$ cat src/rtl/uart_sys_pkg.sv
// Shared opcodes, FSM state encoding and fixed operand addresses for the UART system controller.
// Latency: n/a (constants and types only).
// Backpressure: n/a.
package uart_sys_pkg;

  // Command opcodes carried in the first byte of every frame
  localparam logic [7:0] OP_RF_WR  = 8'hAA;
  localparam logic [7:0] OP_RF_RD  = 8'hBB;
  localparam logic [7:0] OP_ALU_OP = 8'hCC;
  localparam logic [7:0] OP_ALU_NOP = 8'hDD;

  // ALU operands are staged through these two register file slots
  localparam int OPA_ADDR = 0;
  localparam int OPB_ADDR = 1;

  typedef enum logic [3:0] {
    IDLE,
    WR_ADDR,
    WR_DATA,
    RD_ADDR,
    RD_WAIT,
    OPA,
    OPB,
    FUN,
    ALU_WAIT,
    TX_B0,
    TX_B1
  } state_t;

  // True when the byte is one of the four recognised opcodes
  function automatic logic is_opcode(input logic [7:0] b);
    return (b == OP_RF_WR) || (b == OP_RF_RD) || (b == OP_ALU_OP) || (b == OP_ALU_NOP);
  endfunction

endpackage

$ cat src/rtl/uart_sys_tx_seq.sv
// Sends one or two bytes (LSB first) to the UART TX using a valid/busy handshake.
// Latency: tx_valid_out rises the cycle after start_in; each byte leaves on the first non-busy cycle.
// Backpressure: byte held stable while tx_busy_in; WAIT_TO consecutive busy cycles abort the send.
module uart_sys_tx_seq #(
  parameter int DATA_W  = 8,
  parameter int WAIT_TO = 255
) (
  input  logic                clk,
  input  logic                reset,
  input  logic                start_in,
  input  logic [2*DATA_W-1:0] start_data_in,
  input  logic [1:0]          nbytes_in,
  input  logic                tx_busy_in,
  output logic [DATA_W-1:0]   tx_data_out,
  output logic                tx_valid_out,
  output logic                xfer_out,
  output logic                last_out,
  output logic                timeout_out
);

  localparam int CNT_W = $clog2(WAIT_TO + 1);

  logic [DATA_W-1:0] hi_q;
  logic              more_q;
  logic [CNT_W-1:0]  cnt_q;

  // Transfer happens in any cycle the byte is offered and the TX is free
  assign xfer_out    = tx_valid_out & ~tx_busy_in;
  assign last_out    = ~more_q;
  assign timeout_out = tx_valid_out & tx_busy_in & (cnt_q == CNT_W'(WAIT_TO - 1));

  // Load on start, advance/drop on transfer, give up after WAIT_TO busy cycles
  always_ff @(posedge clk or posedge reset) begin
    if (reset) begin
      tx_data_out  <= '0;
      tx_valid_out <= 1'b0;
      hi_q         <= '0;
      more_q       <= 1'b0;
      cnt_q        <= '0;
    end else if (start_in && !tx_valid_out) begin
      tx_data_out  <= start_data_in[DATA_W-1:0];
      hi_q         <= start_data_in[2*DATA_W-1:DATA_W];
      more_q       <= (nbytes_in == 2'd2);
      tx_valid_out <= 1'b1;
      cnt_q        <= '0;
    end else if (xfer_out) begin
      cnt_q <= '0;
      if (more_q) begin
        tx_data_out <= hi_q;
        more_q      <= 1'b0;
      end else begin
        tx_valid_out <= 1'b0;
      end
    end else if (timeout_out) begin
      tx_valid_out <= 1'b0;
      more_q       <= 1'b0;
      cnt_q        <= '0;
    end else if (tx_valid_out && tx_busy_in) begin
      cnt_q <= cnt_q + CNT_W'(1);
    end
  end

endmodule

$ cat src/rtl/uart_sys_ctrl.sv
// Decodes UART command frames into register file writes/reads and ALU ops, returns results over TX.
// Latency: every strobe is registered, one cycle after the byte/strobe that causes it.
// Backpressure: TX bytes wait on tx_busy_in; waits longer than WAIT_TO cycles abort with cmd_err_out.
module uart_sys_ctrl
  import uart_sys_pkg::*;
#(
  parameter int DATA_W  = 8,
  parameter int ADDR_W  = 4,
  parameter int ALU_W   = 16,
  parameter int FUN_W   = 4,
  parameter int WAIT_TO = 255
) (
  input  logic              clk,
  input  logic              reset,
  input  logic [DATA_W-1:0] rx_data_in,
  input  logic              rx_valid_in,
  input  logic [DATA_W-1:0] rf_rd_data_in,
  input  logic              rf_rd_valid_in,
  input  logic [ALU_W-1:0]  alu_out_in,
  input  logic              alu_valid_in,
  input  logic              tx_busy_in,
  output logic [ADDR_W-1:0] rf_addr_out,
  output logic [DATA_W-1:0] rf_wr_data_out,
  output logic              rf_wr_en_out,
  output logic              rf_rd_en_out,
  output logic [FUN_W-1:0]  alu_fun_out,
  output logic              alu_en_out,
  output logic              clk_gate_en_out,
  output logic [DATA_W-1:0] tx_data_out,
  output logic              tx_valid_out,
  output logic              cmd_err_out
);

  localparam int CNT_W = $clog2(WAIT_TO + 1);
  localparam int TX_W  = 2 * DATA_W;

  state_t state_q, state_d;
  logic [CNT_W-1:0] cnt_q;
  logic             wait_to;
  logic             rx_is_op;

  logic [ADDR_W-1:0] addr_d;
  logic [DATA_W-1:0] wr_data_d;
  logic [FUN_W-1:0]  fun_d;
  logic              wr_en_d, rd_en_d, alu_en_d, gate_d, err_d;

  logic            tx_start;
  logic [TX_W-1:0] tx_start_data;
  logic [1:0]      tx_nbytes;
  logic            tx_xfer, tx_last, tx_to;

  assign rx_is_op = is_opcode(8'(rx_data_in));
  assign wait_to  = ((state_q == RD_WAIT) || (state_q == ALU_WAIT)) &&
                    (cnt_q == CNT_W'(WAIT_TO - 1));

  // State register
  always_ff @(posedge clk or posedge reset) begin
    if (reset) state_q <= IDLE;
    else       state_q <= state_d;
  end

  // Next-state decode; a completion strobe wins over a same-cycle timeout
  always_comb begin
    state_d = state_q;
    unique case (state_q)
      IDLE: begin
        if (rx_valid_in) begin
          if      (rx_data_in == DATA_W'(OP_RF_WR))   state_d = WR_ADDR;
          else if (rx_data_in == DATA_W'(OP_RF_RD))   state_d = RD_ADDR;
          else if (rx_data_in == DATA_W'(OP_ALU_OP))  state_d = OPA;
          else if (rx_data_in == DATA_W'(OP_ALU_NOP)) state_d = FUN;
        end
      end
      WR_ADDR:  if (rx_valid_in) state_d = WR_DATA;
      WR_DATA:  if (rx_valid_in) state_d = IDLE;
      RD_ADDR:  if (rx_valid_in) state_d = RD_WAIT;
      RD_WAIT: begin
        if (rf_rd_valid_in) state_d = TX_B0;
        else if (wait_to)   state_d = IDLE;
      end
      OPA:      if (rx_valid_in) state_d = OPB;
      OPB:      if (rx_valid_in) state_d = FUN;
      FUN:      if (rx_valid_in) state_d = ALU_WAIT;
      ALU_WAIT: begin
        if (alu_valid_in) state_d = TX_B0;
        else if (wait_to) state_d = IDLE;
      end
      TX_B0: begin
        if (tx_xfer)    state_d = tx_last ? IDLE : TX_B1;
        else if (tx_to) state_d = IDLE;
      end
      TX_B1:    if (tx_xfer || tx_to) state_d = IDLE;
      default:  state_d = IDLE;
    endcase
  end

  // Output next-values; rx bytes during any wait are overruns
  always_comb begin
    addr_d        = rf_addr_out;
    wr_data_d     = rf_wr_data_out;
    fun_d         = alu_fun_out;
    wr_en_d       = 1'b0;
    rd_en_d       = 1'b0;
    alu_en_d      = 1'b0;
    err_d         = 1'b0;
    tx_start      = 1'b0;
    tx_start_data = '0;
    tx_nbytes     = 2'd0;
    unique case (state_q)
      IDLE:    if (rx_valid_in && !rx_is_op) err_d = 1'b1;
      WR_ADDR: if (rx_valid_in) addr_d = rx_data_in[ADDR_W-1:0];
      WR_DATA: begin
        if (rx_valid_in) begin
          wr_data_d = rx_data_in;
          wr_en_d   = 1'b1;
        end
      end
      RD_ADDR: begin
        if (rx_valid_in) begin
          addr_d  = rx_data_in[ADDR_W-1:0];
          rd_en_d = 1'b1;
        end
      end
      RD_WAIT: begin
        if (rf_rd_valid_in) begin
          tx_start      = 1'b1;
          tx_start_data = TX_W'(rf_rd_data_in);
          tx_nbytes     = 2'd1;
        end else if (wait_to) begin
          err_d = 1'b1;
        end
        if (rx_valid_in) err_d = 1'b1;
      end
      OPA: begin
        if (rx_valid_in) begin
          addr_d    = ADDR_W'(OPA_ADDR);
          wr_data_d = rx_data_in;
          wr_en_d   = 1'b1;
        end
      end
      OPB: begin
        if (rx_valid_in) begin
          addr_d    = ADDR_W'(OPB_ADDR);
          wr_data_d = rx_data_in;
          wr_en_d   = 1'b1;
        end
      end
      FUN: begin
        if (rx_valid_in) begin
          fun_d    = rx_data_in[FUN_W-1:0];
          alu_en_d = 1'b1;
        end
      end
      ALU_WAIT: begin
        if (alu_valid_in) begin
          tx_start      = 1'b1;
          tx_start_data = TX_W'(alu_out_in);
          tx_nbytes     = 2'd2;
        end else if (wait_to) begin
          err_d = 1'b1;
        end
        if (rx_valid_in) err_d = 1'b1;
      end
      TX_B0, TX_B1: if (tx_to || rx_valid_in) err_d = 1'b1;
      default: ;
    endcase
  end

  // ALU clock stays on from the opcode byte until the result is taken
  assign gate_d = (state_d == FUN) || (state_d == ALU_WAIT);

  // Wait-state cycle counter, cleared on every state change
  always_ff @(posedge clk or posedge reset) begin
    if (reset)                                            cnt_q <= '0;
    else if (state_d != state_q)                          cnt_q <= '0;
    else if ((state_q == RD_WAIT) || (state_q == ALU_WAIT)) cnt_q <= cnt_q + CNT_W'(1);
  end

  // Registered outputs toward the register file and ALU
  always_ff @(posedge clk or posedge reset) begin
    if (reset) begin
      rf_addr_out     <= '0;
      rf_wr_data_out  <= '0;
      rf_wr_en_out    <= 1'b0;
      rf_rd_en_out    <= 1'b0;
      alu_fun_out     <= '0;
      alu_en_out      <= 1'b0;
      clk_gate_en_out <= 1'b0;
      cmd_err_out     <= 1'b0;
    end else begin
      rf_addr_out     <= addr_d;
      rf_wr_data_out  <= wr_data_d;
      rf_wr_en_out    <= wr_en_d;
      rf_rd_en_out    <= rd_en_d;
      alu_fun_out     <= fun_d;
      alu_en_out      <= alu_en_d;
      clk_gate_en_out <= gate_d;
      cmd_err_out     <= err_d;
    end
  end

  uart_sys_tx_seq #(
    .DATA_W  (DATA_W),
    .WAIT_TO (WAIT_TO)
  ) u_tx_seq (
    .clk           (clk),
    .reset         (reset),
    .start_in      (tx_start),
    .start_data_in (tx_start_data),
    .nbytes_in     (tx_nbytes),
    .tx_busy_in    (tx_busy_in),
    .tx_data_out   (tx_data_out),
    .tx_valid_out  (tx_valid_out),
    .xfer_out      (tx_xfer),
    .last_out      (tx_last),
    .timeout_out   (tx_to)
  );

endmodule

$ cat config.mk
export PLATFORM = asap7
export DESIGN_NAME = uart_sys_ctrl
export DESIGN_NICKNAME = d
export VERILOG_FILES = /design/src/rtl/uart_sys_pkg.sv /design/src/rtl/uart_sys_tx_seq.sv /design/src/rtl/uart_sys_ctrl.sv
export SDC_FILE = /design/constraint.sdc
export NUM_CORES = 1
export LEC_CHECK = 0
export BUFFER_PORTS_ARGS = -buffer_cell BUFx4_ASAP7_75t_R
export CORE_MARGIN = 1.5
export CORE_UTILIZATION = 48
export CORNER = WC
export DETAILED_ROUTE_END_ITERATION = 10
export GPL_ROUTABILITY_DRIVEN = 0
export GPL_TIMING_DRIVEN = 0
export MAX_ROUTING_LAYER = M5
export PLACE_DENSITY = 0.75
export RECOVER_POWER = 100
export SYNTH_ARGS = -nofsm -noshare
export SYNTH_HDL_FRONTEND = slang
export SYNTH_SLANG_ARGS = --single-unit
export TNS_END_PERCENT = 10
$ cat constraint.sdc
# times in ps, capacitances in fF
create_clock -name clk -period 580 [get_ports clk]
set_input_delay 58 -clock clk [delete_from_list [all_inputs] [get_ports clk]]
set_output_delay 58 -clock clk [all_outputs]
set_load 5 [all_outputs]
==> run summary, run 1 <==
The flow ran to the end, and the final reports show no timing, DRC or antenna violations. Setup repair after global routing left no endpoint under its margin. The hold violation total from the final report is 0. The total of buffers placed on input and output ports is 65. Of all cell types, the one taking the most synthesized area is DFFASRHQNx1_ASAP7_75t_R.

The final sum of negative setup slack came out at 0 ps. The switching fraction of total power is 0.399. The worst path in the final design needs a cycle of 565 ps, including I/O delays and setup. In this run the horizontal extent of the chip is 13.0 um. The smallest hold slack came out at roughly 25 ps. CTS saw 59 sinks. The latest clock arrival within the worst-skew pair came out at 94 ps.

The final count of negative-setup-slack endpoints is 0. The global-route total usage across every layer came out at 0.0974. Among all flip-flop cells after synthesis, the most frequent one is DFFASRHQNx1_ASAP7_75t_R. The relative slew slack is 0.402.

The area of the die came out at 169 um^2. In the final layout, the share of cells above drive strength 1 is 0.391. The I/O pin total came out at 68. The post-synthesis instance total came out at 348. The global-route wire length before repair is 1640 um.

The combined flip-flop and latch cell area came out at 22.4 um^2. The worst endpoint required time came out at 645 ps. Summing all non-filler instances in the final layout gives an area of 61.7 um^2. The wire length per cell after detailed routing came out at 1.74 um. The share of total power dissipated in the clock network is 0.139. The maximum buffer depth of the clock tree is 2.

In this run the static leakage power is 644 nW. Derived from the worst setup path, the maximum achievable clock frequency is around 1800 MHz. STA classifies the critical path startpoint as a register. The library cell used most frequently in the layout, excluding fill and tap cells, is BUFx4_ASAP7_75t_R. The portion of the clock cycle consumed by the worst path in the final layout came out at 0.975. The core region is ~97 um^2.

The number of global-route vias before repair is 3446. By area the synthesized netlist is led by DFFASRHQNx1_ASAP7_75t_R 47%, INVx1_ASAP7_75t_R 5.4%, AO32x1_ASAP7_75t_R 4.6%. In this run the power spent charging and discharging nets is between 0.00015 and 0.0002 W. The power density over cell area came out at ~7600 nW/um^2. The combinational power share is 0.562.

The H-tree depth is 3. The mapped netlist covers 47.8 um^2. The total of warnings raised by yosys is 1. The final clock skew came out at ~8.9 ps. The number of vias per cell after detailed routing came out at between 6 and 7. The initial DRC count came out at 116. The path category of the worst min-delay check is primary input to register. TritonCTS built the clock tree. At the pin with the least slew margin, the transition time is 191 ps. The max-slew violation count is 0.

The placed wire-length estimate is 766 um. The clock edge transition at the registers on the reported setup and hold paths is 49 ps. The critical-path maximum fanout is 8. Entering global routing, the biggest net connects 29 pins. The height of the die is 13.0 um. The register bit count reported by yosys came out at around 60. For this configuration, the core starts out at a cell density of 0.495. Dividing the synthesized area by the synthesized cell count gives 0.137 um^2. For this run, the post-layout net count is 534. The count of antenna-violating nets left after detailed routing came out at 0.

The peak supply drop is 2650 uV. 0 antenna diodes ended up in the layout. The utilization after layout came out at 0.639. The clock root buffer master is BUFx2_ASAP7_75t_R. The register area share after synthesis came out at 0.468. For this run the aggregate overflow at the end of global routing stands at 0. Leaving out fill and tap cells, the most frequent cells in the layout are 65 x BUFx4_ASAP7_75t_R, 61 x INVx1_ASAP7_75t_R, 59 x DFFASRHQNx1_ASAP7_75t_R, 59 x TIEHIx1_ASAP7_75t_R, 51 x BUFx2_ASAP7_75t_R. The filler cells instantiated in the layout total 521. Summing all multi-input logic gate instances after layout gives 20.6 um^2. The site row count is 36. The distinct cell type count after synthesis came out at 30. The TritonCTS buffer count came out at 9. The share of flip-flops with an asynchronous set or reset came out at 1.00.

The share of synthesized area in the top cell type comes to 0.468. Among all stages on the critical path, the largest delay is contributed by DFFASRHQNx1_ASAP7_75t_R. The cell internal power dissipation came out at 0.000281 W. Wires add up to 996 um. The cell area after placement is 59.8 um^2. The signal on the critical path passes through OR3x1, OR4x1, BUFx6f, OA21x2, OR4x1, BUFx6f, XNOR2x1, NOR2x2, AND4x2. The category of the most critical setup path is register to register. The delay contributed by the slowest stage of the critical path is just over 100 ps. The number of iterations in the first detailed-routing pass came out at 3. The routed via count is roughly 3700. The capturing element type of the critical path is a register.

In the routed design, unresolved DRC markers number 0. The sequential cell fraction of total power came out at 0.299. The post-synthesis to final-layout area growth came out at 29.0%. Across the run, the number of max-cap violations was 0. The data arrival time of the critical path is around 630 ps.
## power groups by stage
stage | logic [W] | registers [W] | clock network (W)
final | 0.000263 | 0.000140 | 0.0000649
after global routing | 0.000275 | 0.000142 | 0.0000695
after CTS | 0.000261 | 0.000140 | 0.0000657
after floorplan | 0.000198 | 0.000141 | 0
after detailed placement | 0.000257 | 0.000144 | 0
after global placement | 0.000254 | 0.000143 | 0
## registers in the layout, summed over array words and instances, names as in the netlist, 4 cells and up
register / cells
u_tx_seq.hi_q: 8
cnt_q: 8
rf_addr_out: 4
u_tx_seq.cnt_q: 8
alu_fun_out: 4
u_tx_seq.tx_data_out: 8
rf_wr_data_out: 8
state_q: 4
## layer usage
layer	wire (um)	track usage	up-vias
M3	485	0.144	218
M4	93	0.0283	50
M1	-	-	1410
M5	45	0.0284	0
M6	0	-	0
M2	372	0.167	2011
M7	0	-	-
## per-stage QoR
| step | power [W] | std cells | setup slack, ps |
|---|---|---|---|
| 2_1_floorplan | 0.000340 | 406 | 7.82 |
| 3_3_place_gp | 0.000397 | 543 | -23.1 |
| 3_5_place_dp | 0.000401 | 545 | -27.0 |
| 4_1_cts | 0.000467 | 565 | 5.80 |
| 5_1_grt | 0.000487 | 573 | 0.492 |
| 6_report | 0.000468 | 573 | 14.6 |
## cell type report
type,instances,area share
sequential,59,0.362
buffer,29,0.0366
multi-input combinational,198,0.333
clock inverter,3,0.00354
timing repair buffer,79,0.124
clock buffer,13,0.0213
tie,59,0.0418
inverter,61,0.0432
tap,72,0.0340
## worst paths after layout
path	from	slack, ps	cells after the start	endpoint
max in group asynchronous	reset	378	5	cnt_q[0]
min in group asynchronous	reset	36	4	alu_fun_out[1]
min reg2reg	rf_addr_out[1]	101	2	rf_addr_out[1]
max reg2reg	u_tx_seq.cnt_q[1]	15	9	cnt_q[4]
min	rf_rd_data_in[6]	25	3	u_tx_seq.tx_data_out[6]
max	u_tx_seq.cnt_q[1]	15	9	cnt_q[4]
## worst max-delay path: cells and delay by family (launching register included)
kind            cells  cell delay [ps]
compound gates      1               46
xor+xnor            1               36
buf+inv             2               67
flops               1              102
simple gates        5              284
## timing repair
item / in CTS / in global routing
hold buffers: 2 / 3
setup buffers: 2 / 5
pin swaps: 0 / 1
setup endpoints to repair: 8 / 4
hold endpoints to repair: 6 / 3
gates resized for setup: 1 / 1
## synth_stat cells (3+ instances only)
master                   instances
BUFx2_ASAP7_75t_R               26
AND5x1_ASAP7_75t_R               4
NOR2x1_ASAP7_75t_R               8
AND3x1_ASAP7_75t_R              15
OA21x2_ASAP7_75t_R              18
DFFASRHQNx1_ASAP7_75t_R         59
INVx1_ASAP7_75t_R               59
AND2x2_ASAP7_75t_R               8
OR4x1_ASAP7_75t_R                9
OR3x1_ASAP7_75t_R               11
AND4x1_ASAP7_75t_R               6
OR2x2_ASAP7_75t_R               16
AND4x2_ASAP7_75t_R               4
XOR2x2_ASAP7_75t_R               5
XNOR2x2_ASAP7_75t_R              4
OAI21x1_ASAP7_75t_R             10
NAND2x1_ASAP7_75t_R             20
AO22x1_ASAP7_75t_R               3
AO21x1_ASAP7_75t_R              17
OA211x2_ASAP7_75t_R             15
AO32x1_ASAP7_75t_R              19
## cells by family after synthesis
kind of cell,synth area share
other,0.000914
AOI/OAI and AO/OA,0.190
and+or+nand+nor,0.200
buffers and inverters,0.104
xor gates and xnor gates,0.0375
DFF,0.468
Power figures use the tool's default switching activity.
==> run 2: changes to the inputs <==
--- a/config.mk
+++ b/config.mk
@@ -6,7 +6,7 @@
 export NUM_CORES = 1
 export LEC_CHECK = 0
 export BUFFER_PORTS_ARGS = -buffer_cell BUFx4_ASAP7_75t_R
-export CORE_MARGIN = 1.5
+export CORE_MARGIN = 1
 export CORE_UTILIZATION = 48
 export CORNER = WC
 export DETAILED_ROUTE_END_ITERATION = 10
==> run 2 against run 1 <==
Compared with the run above: die area decreased by 15%; global-route usage increased by 1.1 points; count of clock-buffer cells in the layout decreased by 2; clock power decreased by 8.8%; flip-flop and latch count unchanged; largest cell class unchanged; non-clock buffer count decreased by 3; design area decreased by 0.61%; maximum frequency increased by 0.25%; power decreased by 1.5%; register-to-register slack about the same; highest routed layer unchanged; final cell count decreased by 0.52%; first-iteration DRC count decreased by 35%.
==> run summary, run 2 (same netlist as run 1, synthesis figures left out) <==
The peak supply drop is roughly 2500 uV. The number of cells on the worst reg-to-reg path is 9. The path category of the worst min-delay check is primary input to register. CTS built an H-tree with a depth of 3. In the global route stage, overall resource usage came out at 0.108. The worst hold path begins at rf_rd_data_in[3].

The number of sinks driven by the clock tree came out at between 50 and 60. Summed over all cells, the static leakage comes to between 600 and 700 nW. Dividing the detail-routed wire length by the instance count gives 1.69 um. The relative slew slack came out at 0.383. The placeable core region came out at 96.6 um^2. The initial DRC count is 75. The clock passes through at most 2 buffers. The final clock skew is 9.69 ps.

In the final layout, the share of cells above drive strength 1 is 0.388. The final count of negative-setup-slack endpoints came out at 0. The power density over cell area came out at 7520 nW/um^2. STA classifies the critical path endpoint as a register. The share of total power dissipated in the clock network is 0.128. The total of buffers placed on input and output ports came out at 65. The post-route standard cell area excluding fillers came out at 61.4 um^2. The first global-routing pass estimated 1590 um of wire.

The fill cell instance count of the final layout is around 550. Compared with the post-synthesis result, the final layout area differs by 28.3%. The utilization after layout came out at 0.635.

The switching fraction of total power came out at 0.409. The count of antenna-violating nets left after detailed routing is 0. The worst setup path is of the register to register kind. The final layout contains routed wiring with a total length of 963 um. The final route contains roughly 3700 vias. The initial standard-cell utilization of the core came out at 0.495. The top cell types in the final layout, fill and taps aside, are 65 x BUFx4_ASAP7_75t_R, 61 x INVx1_ASAP7_75t_R, 59 x DFFASRHQNx1_ASAP7_75t_R, 59 x TIEHIx1_ASAP7_75t_R, 47 x BUFx2_ASAP7_75t_R. The total number of nets in the final design came out at about 530. Of the total power, registers draw 0.304. The critical-path maximum fanout is 8.

For this run, the detailed router's first-pass iteration total came to 4. The cell area after placement came out at 59.8 um^2. The horizontal die dimension is between 10 and 15 um. The startpoint type of the worst setup path is a register. The combinational power share came out at 0.567. Entering global routing, the biggest net connects 29 pins. The worst hold path was traced through 3 stages. Leaving out fill and tap cells, the most frequent cell in the layout is BUFx4_ASAP7_75t_R. Setup slack on the worst reg-to-reg path comes out at 16 ps.

The cell internal power dissipation is around 0.00027 W. The hold violation total from the final report came out at 0. In this run the clock root is driven by a BUFx2_ASAP7_75t_R.

The post-route non-filler standard cell count is 570. Max-cap violations in this run came to 0. The data arrival time of the critical path is 633 ps. Setup repair after global routing left no endpoint under its margin. The number of global-route vias before repair came to 3424. The total congestion overflow after global routing is 0. The count of unresolved DRC violations after routing is 0. The floorplan step defined a die boundary enclosing 144 um^2. In this run the power spent charging and discharging nets is roughly 0.00019 W.

The wire-length estimate of the detail-placed layout is 729 um. The capturing point of the worst reg2reg path is cnt_q[4]. The smallest hold slack came out at 21.5 ps. For this run, the top clock speed supported by timing is ~1800 MHz. The worst-margin pin slew is 197 ps. Including well taps, the total number of placed cells is 545. The max-slew violation count is 0. The TritonCTS buffer count is 9.

The latest clock arrival within the worst-skew pair is 96 ps. In this run the vertical extent of the chip is 12.0 um. The number of vias per cell after detailed routing came out at roughly 6.4. The site row count is 36. Dividing the final minimum period by the clock period gives 0.972. The run finished with clean final reports. The worst hold path terminates at u_tx_seq.tx_data_out[3].

0 antenna diodes ended up in the layout. The worst endpoint required time came out at between 600 and 700 ps. The clock period minus worst slack came out at 564 ps. During I/O placement, the number of pins put on the boundary was 68. The startpoint identified for the worst register-to-register timing path is u_tx_seq.cnt_q[2]. TritonCTS built the clock tree. The clock edge transition at the registers on the reported setup and hold paths is 54 ps.
==> run 2: final cells by class <==
cell class	count	area [um^2]	area share
plain buffers	29	2.27	0.0371
clock buffers	11	0.904	0.0147
clock inverters	5	0.452	0.00737
inverters	61	2.67	0.0435
multi-input cells	198	20.6	0.335
flip-flops and latches	59	22.4	0.365
well taps	72	2.10	0.0342
tie cells	59	2.58	0.0421
repair buffers	76	7.44	0.121
==> run 2: worst max-delay path, cell delays in order (launching register included) <==
cell,delay [ps]
DFFASRHQNx1_ASAP7_75t_R,106
OR3x1_ASAP7_75t_R,64
OR4x1_ASAP7_75t_R,66
BUFx6f_ASAP7_75t_R,34
OA21x2_ASAP7_75t_R,45
OR4x1_ASAP7_75t_R,62
BUFx6f_ASAP7_75t_R,33
XNOR2x1_ASAP7_75t_R,35
NOR2x2_ASAP7_75t_R,34
AND4x2_ASAP7_75t_R,56
==> run 2: metal layers <==
layer | vias to the layer above | wire [um] | share of wire | global-route usage
M3 | 197 | 468 | 0.49 | 0.159
M1 | 1405 | - | - | -
M6 | 0 | 0 | 0 | -
M7 | - | 0 | 0 | -
M2 | 2005 | 371 | 0.39 | 0.190
M5 | 0 | 50 | 0.052 | 0.0384
M4 | 56 | 73 | 0.076 | 0.0214
==> run 2: stage by stage <==
stage               power, W  worst slack (ps)  TNS [ps]
CTS                 0.000460              3.48         0
finish              0.000461              16.0         0
floorplan           0.000340              7.82         0
global route        0.000479             0.120         0
detailed placement  0.000399             -27.8      -159
global placement    0.000397             -23.3      -126
==> run 2: worst max-delay path by stage <==
stage	from	end	slack [ps]	depth (start not counted)
floorplan	u_tx_seq.cnt_q[1]	cnt_q[0]	8	9
global placement	u_tx_seq.cnt_q[1]	cnt_q[6]	-23	9
detailed placement	u_tx_seq.cnt_q[1]	cnt_q[4]	-28	9
CTS	u_tx_seq.cnt_q[3]	cnt_q[1]	3	9
global route	u_tx_seq.cnt_q[2]	cnt_q[4]	0.1	9
finish	u_tx_seq.cnt_q[2]	cnt_q[4]	16	9
==> run 2: power by group through the flow <==
stage                     sequential [W]  combinational [W]  clock (W)
after floorplan                 0.000141           0.000198          0
final                           0.000140           0.000262  0.0000592
after global placement          0.000144           0.000253          0
after detailed placement        0.000144           0.000255          0
after global routing            0.000142           0.000274  0.0000633
after CTS                       0.000140           0.000260  0.0000596
==> run 2: repair_timing <==
action,in CTS,in global routing
endpoints found under the setup margin,8,4
resized for setup,1,1
endpoints found under the hold margin,8,1
hold buffers,4,1
setup buffers,2,2
cloned,0,0
pin swaps,0,3
==> run 3: changes to the inputs <==
--- a/config.mk
+++ b/config.mk
@@ -5,15 +5,18 @@
 export SDC_FILE = /design/constraint.sdc
 export NUM_CORES = 1
 export LEC_CHECK = 0
+export ABC_AREA = 1
 export BUFFER_PORTS_ARGS = -buffer_cell BUFx4_ASAP7_75t_R
+export CELL_PAD_IN_SITES_DETAIL_PLACEMENT = 0
+export CELL_PAD_IN_SITES_GLOBAL_PLACEMENT = 2
 export CORE_MARGIN = 1
-export CORE_UTILIZATION = 48
+export CORE_UTILIZATION = 35
 export CORNER = WC
 export DETAILED_ROUTE_END_ITERATION = 10
 export GPL_ROUTABILITY_DRIVEN = 0
 export GPL_TIMING_DRIVEN = 0
 export MAX_ROUTING_LAYER = M5
-export PLACE_DENSITY = 0.75
+export PLACE_DENSITY = 0.8
 export RECOVER_POWER = 100
 export SYNTH_ARGS = -nofsm -noshare
 export SYNTH_HDL_FRONTEND = slang
==> run 3 against run 2 <==
Compared with the run above: routed wire length increased by 16%; setup slack improved by 19 ps; clock skew decreased by 3.0 ps; via count increased by 6.1%; design area increased by 16%; worst hold slack got worse by 13 ps; synthesized area increased by 21%; combinational power increased by 25%; critical endpoint is now u_tx_seq.cnt_q[4]; largest cell class is now multi-input gates; largest power group unchanged; highest routed layer unchanged.
==> run summary, run 3 <==
The run finished with clean final reports. Power spread over the standard cell area amounts to around 7600 nW/um^2. In this run, the number of DRC markers left after iteration 0 of detailed routing was 79. The power dissipated by switching net loads is between 0.0002 and 0.00025 W. The hold violation total from the final report was 0. IR analysis of the VDD net gives a maximum drop of 1690 uV. The pin count of the biggest net entering global routing came out at 26. The total of warnings raised by yosys is 1. The clock root buffer master is BUFx4_ASAP7_75t_R. The total number of nets in the final design is 609. The data arrival time of the critical path is 632 ps. The register area share after synthesis came out at 0.385. Ranked by instance count, the synthesized netlist is headed by 73 x NOR2x1_ASAP7_75t_R, 66 x INVx1_ASAP7_75t_R, 59 x DFFASRHQNx1_ASAP7_75t_R. The number of gates given a new drive strength after cts came out at 0.

The site row count is 47. The final clock skew is 6.66 ps. The count of unresolved DRC violations after routing is 0. The M3 track utilization from global routing is 0.122. Derived from the worst setup path, the maximum achievable clock frequency is 1830 MHz.

Data on the critical path is required at its endpoint by 667 ps. The number of global-route vias before repair was 3749. The post-route non-filler standard cell count is 670. The sequential cell fraction of total power came out at 0.276. The combinational power share came out at 0.601.

In this run the worst hold path is classified as primary input to register. The die covers 222 um^2. The number of vias per cell after detailed routing is 5.80.

The total of buffers placed on input and output ports is 66. The initial standard-cell utilization of the core came out at 0.356. After clock tree synthesis, the flow added hold-fix buffers numbering 1. The setup path with the least slack is of type register to register. Dividing the final minimum period by the clock period gives 0.940. The number of different library cells used by synthesis comes to 40. The worst hold path begins at rx_data_in[7]. Measured against its own limit, the worst slew margin works out to 0.369.

The utilization after layout is 0.438. The most congested layer reported by global routing is M2. The routed via count came out at 3887. Of the total power, the share spent switching nets is 0.457. Once detail routing completed, the nets flagged for antenna violations numbered 0. TritonCTS built the clock tree. The floorplan step defined a core boundary enclosing 163 um^2. Dividing the detail-routed wire length by the instance count gives 1.66 um. The cell area after placement came out at between 70 and 80 um^2. The post-synthesis to final-layout area growth came out at 23.0%. For the finished layout, the period the worst path requires is 545 ps.

In the layout the commonest cells are 75 x BUFx4_ASAP7_75t_R, 74 x NOR2x1_ASAP7_75t_R, 69 x INVx1_ASAP7_75t_R. The fraction of layout instances using a drive strength above 1 is 0.276. The number of antenna diodes is 0.

The part of the power in the clock network is 0.123. The largest area contributor in the synthesized netlist is DFFASRHQNx1_ASAP7_75t_R. The share of synthesized area in the top cell type comes to 0.385.

In this run the cell area of the synthesized design comes to 58.1 um^2. At the placement stage, the worst setup path has a slack of 58.5 ps. The cell count after synthesis came out at 425. The final sum of negative setup slack came out at 0 ps. In the synthesized netlist the async set-or-reset flop fraction comes to 1.00.

The startpoint type of the worst setup path is a register. Global routing finished with a remaining overflow of 0. The horizontal die dimension came out at roughly 15 um. The die is 14.9 um tall. The number of placed instances, taps included, is 645. The depth of the worst hold-timing path is 2.

The global-route total usage across every layer came out at 0.0831. The M2 layer usage reported by global route came out at 0.146. Among all cell types in the netlist, the one instantiated most often is NOR2x1_ASAP7_75t_R. The slack of the worst reg-to-reg path came out at ~35 ps.

The longest clock path from root to sink contains 2 buffers. The global-route wire length before repair came out at 1820 um. The pre-antenna-repair detailed-routing pass consisted of 4 iterations.

The cell count of the worst reg-to-reg path came out at 10. The later pin in the worst-skew pair is clocked with a latency of roughly 92 ps. The max-slew violation count is 0. The I/O pin total is approximately 70. The post-route standard cell area excluding fillers is 71.5 um^2. The worst-margin pin slew came out at ~200 ps. The clock net in this run drives a total of 59 sinks.

The capturing element type of the critical path is a register. The worst register-to-register path ends at u_tx_seq.cnt_q[4]. The max-capacitance violation count came out at 0. The commonest non-fill, non-tap cell in the layout is BUFx4_ASAP7_75t_R. The H-tree depth came out at 3. For hold timing, the worst endpoint is rf_wr_data_out[7]. Setup repair after global routing left no endpoint under its margin.

The clock edge transition at the registers on the reported setup and hold paths is 33 ps. The fill cell instance count of the final layout is 867. The minimum setup slack in the final design is 34.6 ps. Internal power comes to 0.000294 W. The most instantiated flip-flop cell in the synthesis netlist is DFFASRHQNx1_ASAP7_75t_R. The register bit count reported by yosys came out at 59.

The static leakage power is 709 nW. The placed wire-length estimate came out at 891 um. The number of buffers inserted by post-CTS setup repair came out at 0. The worst register-to-register path begins at state_q[3]. Yosys attributes the largest share of cell area to DFFASRHQNx1_ASAP7_75t_R 38%, NOR2x1_ASAP7_75t_R 11%, NAND2x1_ASAP7_75t_R 6.8%.

The TritonCTS buffer count came out at 9. The M4 track demand over resource is 0.0231. The mean instance size in the synthesized netlist is between 0.1 and 0.15 um^2. The wire length after detailed routing came out at 1110 um.

The critical-path maximum fanout is 8. The final count of negative-setup-slack endpoints came out at 0.
==> run 3: worst max path at each step <==
stage | start | endpoint | slack, ps | depth (start not counted)
2_1_floorplan | state_q[3] | cnt_q[0] | 103 | 14
3_3_place_gp | state_q[3] | cnt_q[3] | 59 | 14
3_5_place_dp | state_q[3] | cnt_q[3] | 58 | 14
4_1_cts | state_q[3] | cnt_q[3] | 53 | 14
5_1_grt | state_q[3] | u_tx_seq.cnt_q[4] | 19 | 10
6_report | state_q[3] | u_tx_seq.cnt_q[4] | 35 | 10
==> run 3: logic make-up (layout without fill, tap and decap cells) <==
kind of cell              count (synthesis)  after routing  synth area share
and+or+nand+nor                         173            173             0.314
AOI/OAI and AO/OA                        93             93             0.179
buffers and inverters                    92            185             0.102
DFF                                      59             59             0.385
xor gates and xnor gates                  7              7            0.0193
other                                     1             59          0.000753
==> run 3: worst max-delay path, cell delays in order, from the launching register on <==
cell and delay [ps]:
DFFASRHQNx1_ASAP7_75t_R 88, BUFx2_ASAP7_75t_R 58, INVx8_ASAP7_75t_R 21, NOR2x2_ASAP7_75t_R 32, NAND3x1_ASAP7_75t_R 58, NAND2x2_ASAP7_75t_R 41
NOR2x1_ASAP7_75t_R 61, NOR2x1_ASAP7_75t_R 52, AO21x1_ASAP7_75t_R 42, OA211x2_ASAP7_75t_R 52, BUFx2_ASAP7_75t_R 31
==> run 3: final cells by class <==
cell class	count	area, um^2	share of cell area
well taps	94	2.74	0.0384
plain buffers	17	1.95	0.0273
clock inverters	7	0.642	0.00898
clock buffers	9	0.919	0.0129
flip-flops and latches	59	22.4	0.313
multi-input cells	273	29.2	0.408
inverters	75	3.53	0.0494
tie cells	59	2.58	0.0361
repair buffers	77	7.54	0.105
==> run 3: metrics by stage <==
stage	power (W)	hold slack, ps
final	0.000543	8.87
after global routing	0.000567	2.05
after CTS	0.000561	0.138
after detailed placement	0.000494	96.0
after global placement	0.000491	93.9
after floorplan	0.000424	68.6
==> run 3: power by group through the flow <==
stage	logic, W	registers [W]	clock network [W]
2_1_floorplan	0.000273	0.000151	0
3_3_place_gp	0.000338	0.000153	0
3_5_place_dp	0.000341	0.000153	0
4_1_cts	0.000342	0.000151	0.0000684
5_1_grt	0.000344	0.000152	0.0000718
6_report	0.000327	0.000150	0.0000667
==> run 3: per-layer routing <==
layer  share of wire  vias to the layer above  routed length, um
M7                 0                        -                  0
M6                 0                        0                  0
M2              0.42                     2090                468
M1                 -                     1587                  -
M5             0.031                        0                 34
M3              0.47                      178                524
M4             0.076                       32                 85
